[config.mk]
export PLATFORM = ihp-sg13g2
export DESIGN_NAME = execute_stage
export DESIGN_NICKNAME = d
export VERILOG_FILES = /design/src/rtl/execute_stage_pkg.sv /design/src/rtl/execute_stage_md.sv /design/src/rtl/execute_stage.sv
export SDC_FILE = /design/constraint.sdc
export NUM_CORES = 2
export LEC_CHECK = 0
export ABC_AREA = 1
export BUFFER_PORTS_ARGS = -buffer_cell sg13g2_buf_2
export CAP_MARGIN = 20
export CORE_AREA = 18 18 507 510
export DETAILED_ROUTE_END_ITERATION = 7
export DIE_AREA = 0 0 525 528
export GPL_TIMING_DRIVEN = 0
export PLACE_DENSITY_LB_ADDON = 0.15
export RECOVER_POWER = 100
export SYNTH_ARGS = -nofsm -noshare
export SYNTH_HDL_FRONTEND = slang
export SYNTH_SLANG_ARGS = --single-unit
[constraint.sdc]
create_clock -name CLK -period 5.5 [get_ports CLK]
set_input_delay 0.825 -clock CLK [delete_from_list [all_inputs] [get_ports CLK]]
set_output_delay 0.825 -clock CLK [all_outputs]
set_load 0.1 [all_outputs]
[src/rtl/execute_stage_pkg.sv]
// Shared encodings for the MIPS execute stage: ALU operation codes,
// multiply/divide operation codes and the multiply/divide FSM states.
package execute_stage_pkg;

    localparam logic [3:0] ALU_AND  = 4'b0000;
    localparam logic [3:0] ALU_OR   = 4'b0001;
    localparam logic [3:0] ALU_ADD  = 4'b0010;
    localparam logic [3:0] ALU_XOR  = 4'b0011;
    localparam logic [3:0] ALU_SUB  = 4'b0110;
    localparam logic [3:0] ALU_SLT  = 4'b0111;
    localparam logic [3:0] ALU_SLTU = 4'b1001;
    localparam logic [3:0] ALU_LUI  = 4'b1010;
    localparam logic [3:0] ALU_NOR  = 4'b1100;

    localparam logic [2:0] MD_NONE  = 3'b000;
    localparam logic [2:0] MD_MULT  = 3'b001;
    localparam logic [2:0] MD_MULTU = 3'b010;
    localparam logic [2:0] MD_DIV   = 3'b011;
    localparam logic [2:0] MD_DIVU  = 3'b100;
    localparam logic [2:0] MD_MFHI  = 3'b101;
    localparam logic [2:0] MD_MFLO  = 3'b110;

    typedef enum logic [1:0] {
        ST_IDLE = 2'b00,
        ST_MUL  = 2'b01,
        ST_DIV  = 2'b10
    } md_state_e;

    // True for every op that must wait while the multiply/divide unit is busy
    function automatic logic md_uses_unit(input logic [2:0] op);
        logic uses;
        case (op)
            MD_MULT, MD_MULTU, MD_DIV, MD_DIVU, MD_MFHI, MD_MFLO: uses = 1'b1;
            default:                                             uses = 1'b0;
        endcase
        return uses;
    endfunction

endpackage

[src/rtl/execute_stage_md.sv]
// Iterative multiply/divide unit with HI/LO: fixed-latency multiply and a
// one-bit-per-cycle restoring divider working on operand magnitudes.
module md_unit
    import execute_stage_pkg::*;
#(
    parameter int MUL_CYCLES = 4,
    parameter int DIV_CYCLES = 32
) (
    input  logic        CLK,
    input  logic        RST_N,
    input  logic [2:0]  MdOp,
    input  logic [31:0] A,
    input  logic [31:0] B,
    output logic        busy,
    output logic [31:0] HI,
    output logic [31:0] LO
);

    localparam int CNT_W = 8;

    md_state_e        state_r, state_s;
    logic [CNT_W-1:0] cnt_r, cnt_s;
    logic [31:0]      a_r, a_s, b_r, b_s;
    logic             sgn_r, sgn_s;
    logic [31:0]      rem_r, rem_s, quo_r, quo_s, dvs_r, dvs_s;
    logic [31:0]      hi_r, hi_s, lo_r, lo_s;
    logic [63:0]      step_s;
    logic             div_sgn_s;

    function automatic logic [63:0] mul64(input logic [31:0] x, input logic [31:0] y,
                                          input logic sgn);
        logic [63:0] xe;
        logic [63:0] ye;
        xe = {{32{sgn & x[31]}}, x};
        ye = {{32{sgn & y[31]}}, y};
        return xe * ye;
    endfunction

    function automatic logic [31:0] mag32(input logic [31:0] v, input logic sgn);
        logic [31:0] m;
        if (sgn && v[31]) m = 32'd0 - v;
        else              m = v;
        return m;
    endfunction

    // One restoring step: returns {remainder, quotient-shift-register}
    function automatic logic [63:0] div_step(input logic [31:0] rem, input logic [31:0] quo,
                                             input logic [31:0] dvs);
        logic [32:0] sh;
        logic [32:0] diff;
        logic [63:0] res;
        sh   = {rem, quo[31]};
        diff = sh - {1'b0, dvs};
        if (!diff[32]) res = {diff[31:0], quo[30:0], 1'b1};
        else           res = {sh[31:0],   quo[30:0], 1'b0};
        return res;
    endfunction

    assign busy = (state_r != ST_IDLE);
    assign HI   = hi_r;
    assign LO   = lo_r;
    assign div_sgn_s = (MdOp == MD_DIV);

    // Next-state, operand latch, iteration and HI/LO write logic
    always_comb begin
        state_s = state_r;
        cnt_s   = cnt_r;
        a_s     = a_r;
        b_s     = b_r;
        sgn_s   = sgn_r;
        rem_s   = rem_r;
        quo_s   = quo_r;
        dvs_s   = dvs_r;
        hi_s    = hi_r;
        lo_s    = lo_r;
        step_s  = 64'd0;
        case (state_r)
            ST_IDLE: begin
                if (MdOp == MD_MULT || MdOp == MD_MULTU) begin
                    a_s   = A;
                    b_s   = B;
                    sgn_s = (MdOp == MD_MULT);
                    if (MUL_CYCLES <= 1) begin
                        {hi_s, lo_s} = mul64(A, B, MdOp == MD_MULT);
                        cnt_s        = {CNT_W{1'b0}};
                    end else begin
                        state_s = ST_MUL;
                        cnt_s   = CNT_W'(MUL_CYCLES - 1);
                    end
                end else if (MdOp == MD_DIV || MdOp == MD_DIVU) begin
                    // The start cycle already produces the first quotient bit
                    a_s     = A;
                    b_s     = B;
                    sgn_s   = div_sgn_s;
                    dvs_s   = mag32(B, div_sgn_s);
                    step_s  = div_step(32'd0, mag32(A, div_sgn_s), mag32(B, div_sgn_s));
                    rem_s   = step_s[63:32];
                    quo_s   = step_s[31:0];
                    state_s = ST_DIV;
                    cnt_s   = CNT_W'(DIV_CYCLES - 1);
                end else begin
                    state_s = ST_IDLE;
                end
            end
            ST_MUL: begin
                if (cnt_r <= CNT_W'(1)) begin
                    {hi_s, lo_s} = mul64(a_r, b_r, sgn_r);
                    state_s      = ST_IDLE;
                    cnt_s        = {CNT_W{1'b0}};
                end else begin
                    cnt_s = cnt_r - CNT_W'(1);
                end
            end
            ST_DIV: begin
                step_s = div_step(rem_r, quo_r, dvs_r);
                rem_s  = step_s[63:32];
                quo_s  = step_s[31:0];
                if (cnt_r <= CNT_W'(1)) begin
                    state_s = ST_IDLE;
                    cnt_s   = {CNT_W{1'b0}};
                    if (b_r == 32'd0) begin
                        lo_s = 32'hFFFF_FFFF;
                        hi_s = a_r;
                    end else begin
                        lo_s = (sgn_r && (a_r[31] ^ b_r[31])) ? 32'd0 - step_s[31:0] : step_s[31:0];
                        hi_s = (sgn_r && a_r[31]) ? 32'd0 - step_s[63:32] : step_s[63:32];
                    end
                end else begin
                    cnt_s = cnt_r - CNT_W'(1);
                end
            end
            default: begin
                state_s = ST_IDLE;
                cnt_s   = {CNT_W{1'b0}};
            end
        endcase
    end

    // State register; reset abandons any operation in flight
    always_ff @(posedge CLK or negedge RST_N) begin
        if (!RST_N) begin
            state_r <= ST_IDLE;
            cnt_r   <= {CNT_W{1'b0}};
            a_r     <= 32'd0;
            b_r     <= 32'd0;
            sgn_r   <= 1'b0;
            rem_r   <= 32'd0;
            quo_r   <= 32'd0;
            dvs_r   <= 32'd0;
            hi_r    <= 32'd0;
            lo_r    <= 32'd0;
        end else begin
            state_r <= state_s;
            cnt_r   <= cnt_s;
            a_r     <= a_s;
            b_r     <= b_s;
            sgn_r   <= sgn_s;
            rem_r   <= rem_s;
            quo_r   <= quo_s;
            dvs_r   <= dvs_s;
            hi_r    <= hi_s;
            lo_r    <= lo_s;
        end
    end

endmodule

[src/rtl/execute_stage.sv]
// EX stage of the 5-stage MIPS pipeline: ALU, destination select, mul/div
// unit interlock and the EX/MEM pipeline register.
module execute_stage
    import execute_stage_pkg::*;
#(
    parameter int MUL_CYCLES = 4,
    parameter int DIV_CYCLES = 32
) (
    input  logic        CLK,
    input  logic        RST_N,
    input  logic        RegWriteE,
    input  logic        MemToRegE,
    input  logic        MemWriteE,
    input  logic        ALUSrcE,
    input  logic        RegDstE,
    input  logic [3:0]  ALUControlE,
    input  logic [2:0]  MdOpE,
    input  logic [31:0] SrcAE,
    input  logic [31:0] RtDataE,
    input  logic [31:0] SignImmE,
    input  logic [4:0]  RtE,
    input  logic [4:0]  RdE,
    output logic        StallE,
    output logic        RegWriteM,
    output logic        MemToRegM,
    output logic        MemWriteM,
    output logic [4:0]  WriteRegM,
    output logic [31:0] WriteDataM,
    output logic [31:0] ALUresultM
);

    logic        md_busy_s;
    logic        stall_s;
    logic [31:0] hi_s, lo_s;
    logic [31:0] src_b_s, alu_out_s, result_s;
    logic [4:0]  write_reg_s;

    md_unit #(
        .MUL_CYCLES(MUL_CYCLES),
        .DIV_CYCLES(DIV_CYCLES)
    ) u_md (
        .CLK  (CLK),
        .RST_N(RST_N),
        .MdOp (MdOpE),
        .A    (SrcAE),
        .B    (RtDataE),
        .busy (md_busy_s),
        .HI   (hi_s),
        .LO   (lo_s)
    );

    assign stall_s     = md_busy_s && md_uses_unit(MdOpE);
    assign StallE      = stall_s;
    assign src_b_s     = ALUSrcE ? SignImmE : RtDataE;
    assign write_reg_s = RegDstE ? RdE : RtE;

    // ALU; unassigned codes produce zero
    always_comb begin
        alu_out_s = 32'd0;
        case (ALUControlE)
            ALU_AND:  alu_out_s = SrcAE & src_b_s;
            ALU_OR:   alu_out_s = SrcAE | src_b_s;
            ALU_ADD:  alu_out_s = SrcAE + src_b_s;
            ALU_XOR:  alu_out_s = SrcAE ^ src_b_s;
            ALU_SUB:  alu_out_s = SrcAE - src_b_s;
            ALU_SLT:  alu_out_s = {31'd0, ($signed(SrcAE) < $signed(src_b_s))};
            ALU_SLTU: alu_out_s = {31'd0, (SrcAE < src_b_s)};
            ALU_LUI:  alu_out_s = {src_b_s[15:0], 16'd0};
            ALU_NOR:  alu_out_s = ~(SrcAE | src_b_s);
            default:  alu_out_s = 32'd0;
        endcase
    end

    // Result source: HI/LO moves bypass the ALU
    always_comb begin
        result_s = alu_out_s;
        case (MdOpE)
            MD_MFHI: result_s = hi_s;
            MD_MFLO: result_s = lo_s;
            default: result_s = alu_out_s;
        endcase
    end

    // EX/MEM register; a stall inserts a bubble and holds the data fields
    always_ff @(posedge CLK or negedge RST_N) begin
        if (!RST_N) begin
            RegWriteM  <= 1'b0;
            MemToRegM  <= 1'b0;
            MemWriteM  <= 1'b0;
            WriteRegM  <= 5'd0;
            WriteDataM <= 32'd0;
            ALUresultM <= 32'd0;
        end else if (stall_s) begin
            RegWriteM  <= 1'b0;
            MemToRegM  <= 1'b0;
            MemWriteM  <= 1'b0;
        end else begin
            RegWriteM  <= RegWriteE;
            MemToRegM  <= MemToRegE;
            MemWriteM  <= MemWriteE;
            WriteRegM  <= write_reg_s;
            WriteDataM <= RtDataE;
            ALUresultM <= result_s;
        end
    end

endmodule
[ihp-sg13g2_excerpts/config.mk]
# From ihp-sg13g2/config.mk (excerpt)
# The design's config.mk overrides what is set with ?=.
export DONT_USE_CELLS += \
sg13g2_lgcp_1 \
sg13g2_sighold \
sg13g2_slgcp_1 \
sg13g2_dfrbp_2
export MIN_ROUTING_LAYER    ?= Metal2
export MAX_ROUTING_LAYER    ?= Metal5
[ihp-sg13g2_excerpts/tech.lef]
# From ihp-sg13g2/lef/sg13g2_tech.lef (excerpt)
LAYER Metal2
  TYPE ROUTING ;
  DIRECTION VERTICAL ;
  PITCH 0.48 ;
  WIDTH 0.20 ;
END Metal2
LAYER Metal3
  TYPE ROUTING ;
  DIRECTION HORIZONTAL ;
  PITCH 0.42 ;
  WIDTH 0.20 ;
END Metal3
LAYER Metal4
  TYPE ROUTING ;
  DIRECTION VERTICAL ;
  PITCH 0.48 ;
  WIDTH 0.20 ;
END Metal4
LAYER Metal5
  TYPE ROUTING ;
  DIRECTION HORIZONTAL ;
  PITCH 0.42 ;
  WIDTH 0.20 ;
END Metal5
# From ihp-sg13g2/lef/sg13g2_stdcell.lef (excerpt)
SITE CoreSite
  CLASS CORE ;
  SIZE 0.48 BY 3.78 ;
END CoreSite
[ihp-sg13g2_excerpts/setRC.tcl]
# From ihp-sg13g2/setRC.tcl (excerpt)
# Resistance in kohm and capacitance in pF, per um of wire. Final timing uses extracted values instead.
set_layer_rc -layer Metal2 -resistance 2.53519E-03 -capacitance 1.69121E-04
set_layer_rc -layer Metal3 -resistance 1.54329E-03 -capacitance 1.82832E-04
set_layer_rc -layer Metal4 -resistance 6.31424E-04 -capacitance 1.66454E-04
set_layer_rc -layer Metal5 -resistance 6.84051E-04 -capacitance 8.57431E-05
set_wire_rc -signal -resistance 2.07259E-03 -capacitance 1.73072E-04
set_wire_rc -clock -resistance 2.48603E-03 -capacitance 1.44812E-04
[ihp-sg13g2_excerpts/cells.lib]
/* Parts of the Liberty data used for synthesis and timing (excerpt, values as in the source).
   Cells: for some kinds of gate, the type with the most instances after synthesis. It also covers
   part of the worst setup path after layout. Some of that path's arcs have their delay table, with
   only the index points near the path's slews and loads. Where several tables fit an arc's edges,
   the slowest sets its delay; tables that set no delay on this path are left out. The other tables
   are samples, cut to their first index points. Other cells, attributes and tables are omitted. */
/* ihp-sg13g2/lib/sg13g2_stdcell_typ_1p20V_25C.lib */
library (sg13g2_stdcell_typ_1p20V_25C) {
  delay_model : table_lookup;
  capacitive_load_unit (1,pf);
  leakage_power_unit : "1pW";
  time_unit : "1ns";
  voltage_unit : "1V";
  nom_temperature : 25;
  nom_voltage : 1.2;
  operating_conditions (sg13g2_stdcell_typ_1p20V_25C) {
    process : 1;
    temperature : 25;
    voltage : 1.2;
  }
  power_lut_template (POWER_7x7ds1) {
    variable_1 : input_transition_time;
    variable_2 : total_output_net_capacitance;
  }
  lu_table_template (TIMING_DELAY_7x7ds1) {
    variable_1 : input_net_transition;
    variable_2 : total_output_net_capacitance;
  }
  cell (sg13g2_a21o_1) {
    area : 12.7008;
    pin (X) {
      direction : "output";
      function : "((A1*A2)+B1)";
      timing () {
        related_pin : "B1";
        timing_sense : positive_unate;
        timing_type : combinational;
        when : "(A1 * !A2)";
        cell_fall (TIMING_DELAY_7x7ds1) {
          index_1 ("0.0186, 0.0966");
          index_2 ("0.001, 0.0234");
          values ( \
            "0.0901402, 0.154753", \
            "0.12255, 0.187535" \
          );
        }
      }
    }
    pin (A1) {
      direction : "input";
      capacitance : 0.00271758;
    }
    pin (A2) {
      direction : "input";
      capacitance : 0.00280734;
    }
    pin (B1) {
      direction : "input";
      capacitance : 0.00263163;
    }
  }
  cell (sg13g2_a21oi_1) {
    area : 9.072;
    cell_leakage_power : 114.477;
    pin (Y) {
      direction : "output";
      function : "!((A1*A2)+B1)";
    }
    pin (A1) {
      direction : "input";
      capacitance : 0.00301392;
    }
    pin (A2) {
      direction : "input";
      capacitance : 0.00304949;
    }
    pin (B1) {
      direction : "input";
      capacitance : 0.00287829;
    }
  }
  cell (sg13g2_buf_2) {
    area : 9.072;
    pin (X) {
      direction : "output";
      function : "A";
      timing () {
        related_pin : "A";
        timing_sense : positive_unate;
        timing_type : combinational;
        cell_fall (TIMING_DELAY_7x7ds1) {
          index_1 ("0.0186, 0.0966");
          index_2 ("0.001, 0.0468, 0.078");
          values ( \
            "0.0610477, 0.122568, 0.157706", \
            "0.0973287, 0.160149, 0.195372" \
          );
        }
      }
    }
    pin (A) {
      direction : "input";
      capacitance : 0.00261926;
    }
  }
  cell (sg13g2_dfrbpq_1) {
    area : 48.9888;
    pin (Q) {
      direction : "output";
      function : "IQ";
      timing () {
        related_pin : "CLK";
        timing_sense : non_unate;
        timing_type : rising_edge;
        cell_rise (TIMING_DELAY_7x7ds1) {
          index_1 ("0.0186, 0.0966");
          index_2 ("0.0234, 0.039");
          values ( \
            "0.221556, 0.264872", \
            "0.259702, 0.303134" \
          );
        }
      }
    }
    pin (CLK) {
      direction : "input";
      capacitance : 0.00276968;
    }
    pin (D) {
      direction : "input";
      capacitance : 0.00141962;
    }
    pin (RESET_B) {
      direction : "input";
      capacitance : 0.00508666;
    }
    ff (IQ,IQN) {
      clear : "RESET_B'";
      clocked_on : "CLK";
      next_state : "D";
    }
  }
  cell (sg13g2_inv_1) {
    area : 5.4432;
    cell_leakage_power : 63.0032;
    pin (Y) {
      direction : "output";
      function : "!(A)";
    }
    pin (A) {
      direction : "input";
      capacitance : 0.00286745;
    }
  }
  cell (sg13g2_nand2_1) {
    area : 7.2576;
    cell_leakage_power : 81.2456;
    pin (Y) {
      direction : "output";
      function : "!(A*B)";
    }
    pin (A) {
      direction : "input";
      capacitance : 0.00288593;
    }
    pin (B) {
      direction : "input";
      capacitance : 0.00297812;
    }
  }
  cell (sg13g2_nand2_2) {
    area : 10.8864;
    pin (Y) {
      direction : "output";
      function : "!(A*B)";
      timing () {
        related_pin : "B";
        timing_sense : negative_unate;
        timing_type : combinational;
        cell_rise (TIMING_DELAY_7x7ds1) {
          index_1 ("0.0186, 0.0966");
          index_2 ("0.001, 0.0468");
          values ( \
            "0.0246127, 0.0903247", \
            "0.0487727, 0.133504" \
          );
        }
      }
    }
    pin (A) {
      direction : "input";
      capacitance : 0.00559162;
    }
    pin (B) {
      direction : "input";
      capacitance : 0.00571313;
    }
  }
  cell (sg13g2_nor2_1) {
    area : 7.2576;
    cell_leakage_power : 82.9235;
    pin (Y) {
      direction : "output";
      function : "!(A+B)";
    }
    pin (A) {
      direction : "input";
      capacitance : 0.00304068;
    }
    pin (B) {
      direction : "input";
      capacitance : 0.00291906;
    }
  }
  cell (sg13g2_xor2_1) {
    area : 14.5152;
    cell_leakage_power : 184.817;
    pin (X) {
      direction : "output";
      function : "(A^B)";
      timing () {
        related_pin : "B";
        timing_sense : positive_unate;
        timing_type : combinational;
        when : "!A";
        cell_fall (TIMING_DELAY_7x7ds1) {
          index_1 ("0.0186, 0.0966, 0.174");
          index_2 ("0.001, 0.0234");
          values ( \
            "0.0809645, 0.141876", \
            "0.112178, 0.174534", \
            "0.133433, 0.197358" \
          );
        }
      }
      internal_power () {
        related_pin : "B";
        rise_power (POWER_7x7ds1) {
          index_1 ("0.0186, 0.0966, 0.174");
          index_2 ("0.001, 0.0234");
          values ( \
            "0.00742155, 0.00698425", \
            "0.00669373, 0.00663575", \
            "0.00653117, 0.00655329" \
          );
        }
      }
    }
    pin (A) {
      direction : "input";
      capacitance : 0.00574527;
    }
    pin (B) {
      direction : "input";
      capacitance : 0.00513561;
    }
  }
}
# After elaboration in Yosys (flattened, before gate mapping)
# Cells that the tools add are included.
[op_classes]
n_addsub = 9
multipliers = 1
div = 0
order_cmp = 3
eq_ne = 22
shift = 0
mux = 49
bitwise_logic = 8
reduce_logical = 20
[ops]
columns = ["operator", "count"]
rows = [
  ["$mux 32", 25],
  ["$pmux 32 s2", 5],
  ["$pmux 32 s9", 1],
  ["$mux 64", 3],
  ["$sub 1x32->32 const A", 4],
  ["$lt 32x32->1", 2],
  ["$mul 33x33->64", 1],
  ["$sub 1x32->33", 1],
  ["$sub 33x32->33", 1],
  ["$add 32x32->32", 1],
  ["$and 32x32->32", 1],
  ["$logic_not 32->1", 1],
  ["$not 32->32", 1],
  ["$or 32x32->32", 1],
  ["$sub 32x32->32", 1],
  ["$xor 32x32->32", 1],
  ["$mux 8", 3],
  ["$pmux 8 s2", 1],
  ["$eq 4x4->1 const B", 3],
  ["$eq 3x3->1 const B", 3],
  ["$reduce_and 3->1", 3],
  ["$eq 4x2->1 const B", 2],
  ["$eq 4x3->1 const B", 2],
  ["$le 8x1->1 const B", 1],
  ["24 further kinds", 44],
]
[word_totals]
ff_bits = 307
latch_bits = 0
ram_bits = 0
mem_bits_ro = 0
output_inout_bits = 73
elab_cells = 128
n_memories = 0

# Depth between registers and ports, before layout
[logic_depth]
ltp_word = 11
mapped_depth = 81
depth_no_buf = 77

# Hierarchy
# A second synthesis with hierarchy kept.
[hier_totals]
hier_cells = 11016
area_unflattened_um2 = 118149.2
[by_module_without_submodules]
columns = ["mod", "instances", "cells_per_inst", "area_per_inst_um2", "seq_area_each_um2"]
rows = [
  ["md_unit", 1, 9929, 105561.2, 11512.4],
  ["execute_stage", 1, 1087, 12588.0, 3527.2],
]

# Worst setup path after synthesis
# OpenSTA, ideal clock, no wires.
[synth_path]
kind = "input to register"
startpoint = "in ALUSrcE"
endpoint = "reg ALUresultM[0]"
setup_ps = 125
t_arrival_ps = 5031
setup_slack_ps = 344
stages = 70
n_path_buf = 2
cell_sequence = "buf_16 > o21ai_1 > buf_4 > nand2_2 > nand2_2 > nand2_2 > o21ai_1 > nand2_2 > o21ai_1 > nand2_2 > o21ai_1 > nand2b_2 > o21ai_1 > nand2_2 > o21ai_1 > nand2_2 > o21ai_1 > nand2_2 > [34 not listed] > o21ai_1 > nand2_2 > nand2_2 > nand2_2 > nand2_2 > nand2_2 > nand2_2 > nand2_2 > nand2_2 > nand2_2 > nand2_2 > nand2_2 > nand2_2 > nand2_2 > a21oi_2 > nand2_1 > nand2_1 > a21oi_1"
[synth_between]
elab_chain_len = 5
[synth_lines]
columns = ["element", "line_no", "text"]
rows = [
  ["from (decl)", "execute_stage.sv:14", "input logic ALUSrcE,"],
  ["$mux 32 (*)", "execute_stage.sv:54", "assign src_b_s = ALUSrcE ? SignImmE : RtDataE;"],
  ["branches (longest 2 deep; another with $sub 32x32->32)", "n/a", ""],
  ["$pmux 32 s9 (*)", "execute_stage.sv:60", "case (ALUControlE)"],
  ["$pmux 32 s2 (*)", "execute_stage.sv:77", "case (MdOpE)"],
  ["to (signal assigned)", "execute_stage.sv:103", "ALUresultM <= result_s;"],
  ["to (decl)", "execute_stage.sv:29", "output logic [31:0] ALUresultM"],
]
# Every way passes the cells marked *.
# A chain may end at the register's enable or synchronous reset.

# Worst setup path after layout
[layout_path]
startpoint = "reg u_md.b_r[10]"
endpoint = "reg u_md.hi_r[16] (netlist: u_md.HI[16])"
[layout_between]
elab_chain_len = 4
[layout_lines]
columns = ["element", "line_no", "text"]
rows = [
  ["from (decl)", "execute_stage_md.sv:23", "logic [31:0] a_r, a_s, b_r, b_s;"],
  ["from (signal assigned)", "execute_stage_md.sv:156", "b_r <= b_s;"],
  ["branches (longest 3 deep; another with $mul 33x33->64)", "n/a", ""],
  ["$pmux 32 s2 (*)", "execute_stage_md.sv:77", "case (state_r)"],
  ["to (signal assigned)", "execute_stage_md.sv:161", "hi_r <= hi_s;"],
  ["to (decl)", "execute_stage_md.sv:26", "logic [31:0] hi_r, hi_s, lo_r, lo_s;"],
]
# Every way passes the cells marked *. The select of a mux whose other input is x is not followed.

# The excerpt's cells in the synthesized netlist
[synth_cells_by_type]
columns = ["cell", "count", "area_um2"]
rows = [
  ["nand2_1", 1930, 14007.2],
  ["xor2_1", 1292, 18753.6],
  ["inv_1", 1155, 6286.9],
  ["nor2_1", 915, 6640.7],
  ["a21oi_1", 756, 6858.4],
  ["a21o_1", 333, 4229.4],
  ["dfrbpq_1", 307, 15039.6],
  ["nand2_2", 233, 2536.5],
  ["buf_2", 126, 1143.1],
  ["other types (31)", 3903, 43551.0],
  ["total", 10950, 119046.4],
]

# Cell delays on the worst setup path of the routed design
# With extracted wires. A load is pins plus wire; the timer also models wire resistance, so a delay can differ from the table's value at that load.
[layout_path_start]
kind = "register to register"
launch_clock_arrival_ns = 0.2748
[layout_path_arcs]
columns = ["cell", "arc", "edges", "input_wire_delay_ns", "in_slew_ns", "load_pF", "arc_delay_ns", "out_arrival_ns"]
rows = [
  ["dfrbpq_1", "CLK to Q", "rise to rise", 0.0000, 0.0248, 0.0314, 0.2461, 0.5209],
  ["buf_4", "A to X", "rise to rise", 0.0014, 0.1329, 0.0329, 0.1528, 0.6752],
  ["buf_4", "A to X", "rise to rise", 0.0008, 0.0518, 0.0751, 0.1466, 0.8226],
  ["nand2_2", "A to Y", "rise to fall", 0.0006, 0.0904, 0.0206, 0.0980, 0.9212],
  ["inv_1", "A to Y", "fall to rise", 0.0002, 0.0807, 0.0041, 0.0473, 0.9687],
  ["a22oi_1", "A2 to Y", "rise to fall", 0.0000, 0.0363, 0.0042, 0.0690, 1.0377],
  ["buf_2", "A to X", "fall to fall", 0.0000, 0.0591, 0.0159, 0.1001, 1.1378],
  ["xor2_1", "B to X", "fall to fall", 0.0001, 0.0372, 0.0113, 0.1166, 1.2546],
  ["nand2_2", "B to Y", "fall to rise", 0.0001, 0.0955, 0.0115, 0.0678, 1.3225],
  ["nand3_1", "A to Y", "rise to fall", 0.0001, 0.0491, 0.0115, 0.1200, 1.4426],
  ["nand2_1", "B to Y", "fall to rise", 0.0002, 0.1174, 0.0065, 0.0773, 1.5200],
  ["nand2b_2", "B to Y", "rise to fall", 0.0000, 0.0563, 0.0101, 0.0597, 1.5798],
  ["[52 not listed]", "n/a", "n/a", "n/a", "n/a", "n/a", "n/a", "n/a"],
  ["buf_1", "A to X", "rise to rise", 0.0000, 0.0271, 0.0069, 0.0706, 5.7629],
  ["buf_1", "A to X", "rise to rise", 0.0001, 0.0371, 0.0040, 0.0662, 5.8293],
  ["buf_1", "A to X", "rise to rise", 0.0000, 0.0264, 0.0037, 0.0608, 5.8901],
  ["buf_1", "A to X", "rise to rise", 0.0000, 0.0250, 0.0060, 0.0670, 5.9572],
  ["buf_1", "A to X", "rise to rise", 0.0001, 0.0336, 0.0040, 0.0648, 6.0221],
  ["buf_1", "A to X", "rise to rise", 0.0000, 0.0263, 0.0067, 0.0697, 6.0918],
  ["buf_1", "A to X", "rise to rise", 0.0001, 0.0364, 0.0039, 0.0658, 6.1577],
  ["buf_1", "A to X", "rise to rise", 0.0000, 0.0262, 0.0043, 0.0627, 6.2204],
  ["nand2b_1", "B to Y", "rise to fall", 0.0000, 0.0274, 0.0064, 0.0635, 6.2839],
  ["nand3_1", "A to Y", "fall to rise", 0.0001, 0.0500, 0.0178, 0.0887, 6.3727],
  ["a21oi_2", "A1 to Y", "rise to fall", 0.0005, 0.1178, 0.0203, 0.1176, 6.4908],
  ["a21o_1", "B1 to X", "fall to fall", 0.0006, 0.0882, 0.0021, 0.1222, 6.6136],
]
[layout_path_end]
t_arrival_ns = 6.6137
required_time_ns = 5.6587
setup_slack_ns = -0.9549

==> out/metrics.yaml <==
clock_network:
  cts.sinks: 307
  cts_tree: "built"
  htreeDepth: 3
  clk_latency_ns: 0.28
  cts_buffers: 48
  path_clk_slew_ns: 0.03
  ctsHoldBuffers: 0
  clockBufferDepth: 3
  root_buffer: "buf_16"
critical_path:
  crit_slowest_cell: "dfrbpq_1"
  required_ns: 5.66
  r2r_cells: 75
  startpoint_type: "flip-flop"
  worstSetupPathType: "reg2reg"
  slowest_delay_ns: 0.25
  crit_arrival_ns: 6.61
  path_common_cell: "nand2_2"
  end_kind: "flip-flop"
  critical_path.max_fanout: 8
drt:
  vias_per_cell: 6.19
  drcViolationCount: 0
  drt-total-wl_mm: 359
  drt_iter0_drc: 5610
  antenna_left: 0
  num_vias: 75400
  drtPass1Iterations: 6
  detail_route.wl_per_cell_um: 29.5
placement:
  port_buffers: 159
  place_area_sq_um: 124000
  place.detailed.hpwl_mm: 306
  gp_congestion: 0.536
  pre_cts_slack_ns: -1.82
die:
  core_sq_um: 238000
  die_x_um: 525
  num_rows: 129
  initial_utilization_pct: 50.0
  ios: 193
  fp.dieArea_sq_um: 277000
  n_tap_cell: 0
  die_y_um: 528
logic_synthesis:
  synthFlopType: "dfrbpq_1"
  synth_nets: 11100
  synth.avg_cell_area_sq_um: 10.9
  seq_area_frac_synth_pct: 12.6
  ys_types: 40
  synth_area_leaders: "xor2_1, dfrbpq_1, nand2_1, xnor2_1, a21oi_1"
  yosys_warnings: 1
  synth_top_cell_by_area: "xor2_1"
  syn_area_sq_um: 119000
  syn_inst: 11000
  synth_top_area_share_pct: 15.8
  ys_seq_elements: 307
global_routing:
  grt_pass1_vias: 69300
  grt_max_degree: 9
  grt_pass1_wl_mm: 514
  groute.usage.overall_pct: 16.0
  overflow: 0
  antenna_found_initial: 2
final_layout:
  drive_above_1_share_pct: 9.28
  regArea_sq_um: 15100
  layout_commonest_cell: "nand2_1"
  finalInstanceArea_sq_um: 132000
  nFillCells: 14500
  fin_nets: 12300
  syn_to_final_growth_pct: 10.8
  num_antenna_cells: 0
  final_cell_mix: "nand2_1, xor2_1, buf_1"
  multi_input_area_sq_um: 89700
timing:
  maxSlewHeadroom_pct: 78.0
  slew_viol_final: 0
  fin_crit_sh_pct: 117
  fmax_ghz: 0.155
  fin_ws_ns: -0.955
  drv_fanout: 0
  worstMarginPinSlew_ns: 0.550
  final.min_clock_period_ns: 6.45
  finalHoldViolCount: 0
  whs_ns: 0.275
  setup_viol: 45
  skew_ns: 0.0152
  rsz0062_at_grt: "yes"
hold_path:
  hold_class: "reg2reg"
  holdPathStages: 2
run_status:
  status: "complete, but fails checks"
  violations: "setup timing"
flow_run:
  max_cap_violations: 0
sequential cells by signal, summed over array words and instances (netlist names), 32 cells and up:
name        cells
ALUresultM     32
WriteDataM     32
u_md.HI        32
u_md.LO        32
u_md.a_r       32
u_md.b_r       32
u_md.dvs_r     32
u_md.quo_r     32
u_md.rem_r     32
stage by stage:
step	TNS, ns	std cells	utilization [%]
after floorplan	0	11000	-
after global placement	-12.69	11100	50.6
after detailed placement	-37.69	11600	52.0
after CTS	-16.56	12100	54.9
after global routing	-51.21	12200	55.4
final	-25.47	12200	55.4
kinds of logic after synthesis:
logic type / after synthesis / share of synthesized area, %
XOR/XNOR: 2225 / 27.1
flip-flops: 307 / 12.6
buffers and inverters: 1884 / 12.4
AND/OR/NAND/NOR: 4496 / 30.7
multiplexers: 2 / 0.0305
AO/OA/AOI/OAI: 2036 / 17.2
cells in the mapped netlist (all sizes together) (44+ instances only):
cell type,instances
a21o,333
a21oi,774
a221oi,56
a22oi,193
and2,359
buf,689
dfrbpq,307
inv,1195
nand2,2163
nand2b,344
nand3,338
nand4,51
nor2,942
nor2b,183
nor3,44
o21ai,680
xnor2,933
xor2,1292
final cells by class:
class / instances / area share [%]
timing repair buffer: 1179 / 7.62
multi-input combinational: 8759 / 68.0
buffer: 681 / 6.17
clock buffer: 50 / 1.72
inverter: 1195 / 5.05
sequential: 307 / 11.4
critical path, delay by kind of cell, from the launching register on:
family          cells  cell delay [ns]
compound gates      4             0.39
flops               1             0.25
buf+inv            24             2.06
simple gates       42             2.95
xor+xnor            5             0.67
timing repair:
item / 4_1_cts / 5_1_grt
setup buffers: 461 / 248
setup endpoints to repair: 44 / 66
gates resized for setup: 369 / 131
gates cloned: 0 / 0
pin swaps: 238 / 230
final timing paths:
kind                             endpoint  slack, ns          start
setup reg to reg              u_md.HI[16]      -0.95   u_md.b_r[10]
setup / recovery              u_md.HI[16]      -0.95   u_md.b_r[10]
min in group asynchronous  ALUresultM[26]       1.25          RST_N
hold / removal              u_md.cnt_r[7]       0.27  u_md.cnt_r[7]
hold reg to reg             u_md.cnt_r[7]       0.27  u_md.cnt_r[7]
max in group asynchronous   u_md.quo_r[7]       3.39          RST_N
routing by layer:
layer   vias to the layer above  share of wire, %  wire, um  GRT usage (%)
Metal1                    36900                 -         -              -
Metal3                     3864                41    148000           24.6
Metal5                        -              0.91      3270          0.403
Metal2                    34500                47    169000           37.8
Metal4                      144                11     39000           2.56
Power is not shown: default switching activity piles up to over one toggle a cycle in this logic, so the estimate is an artifact.
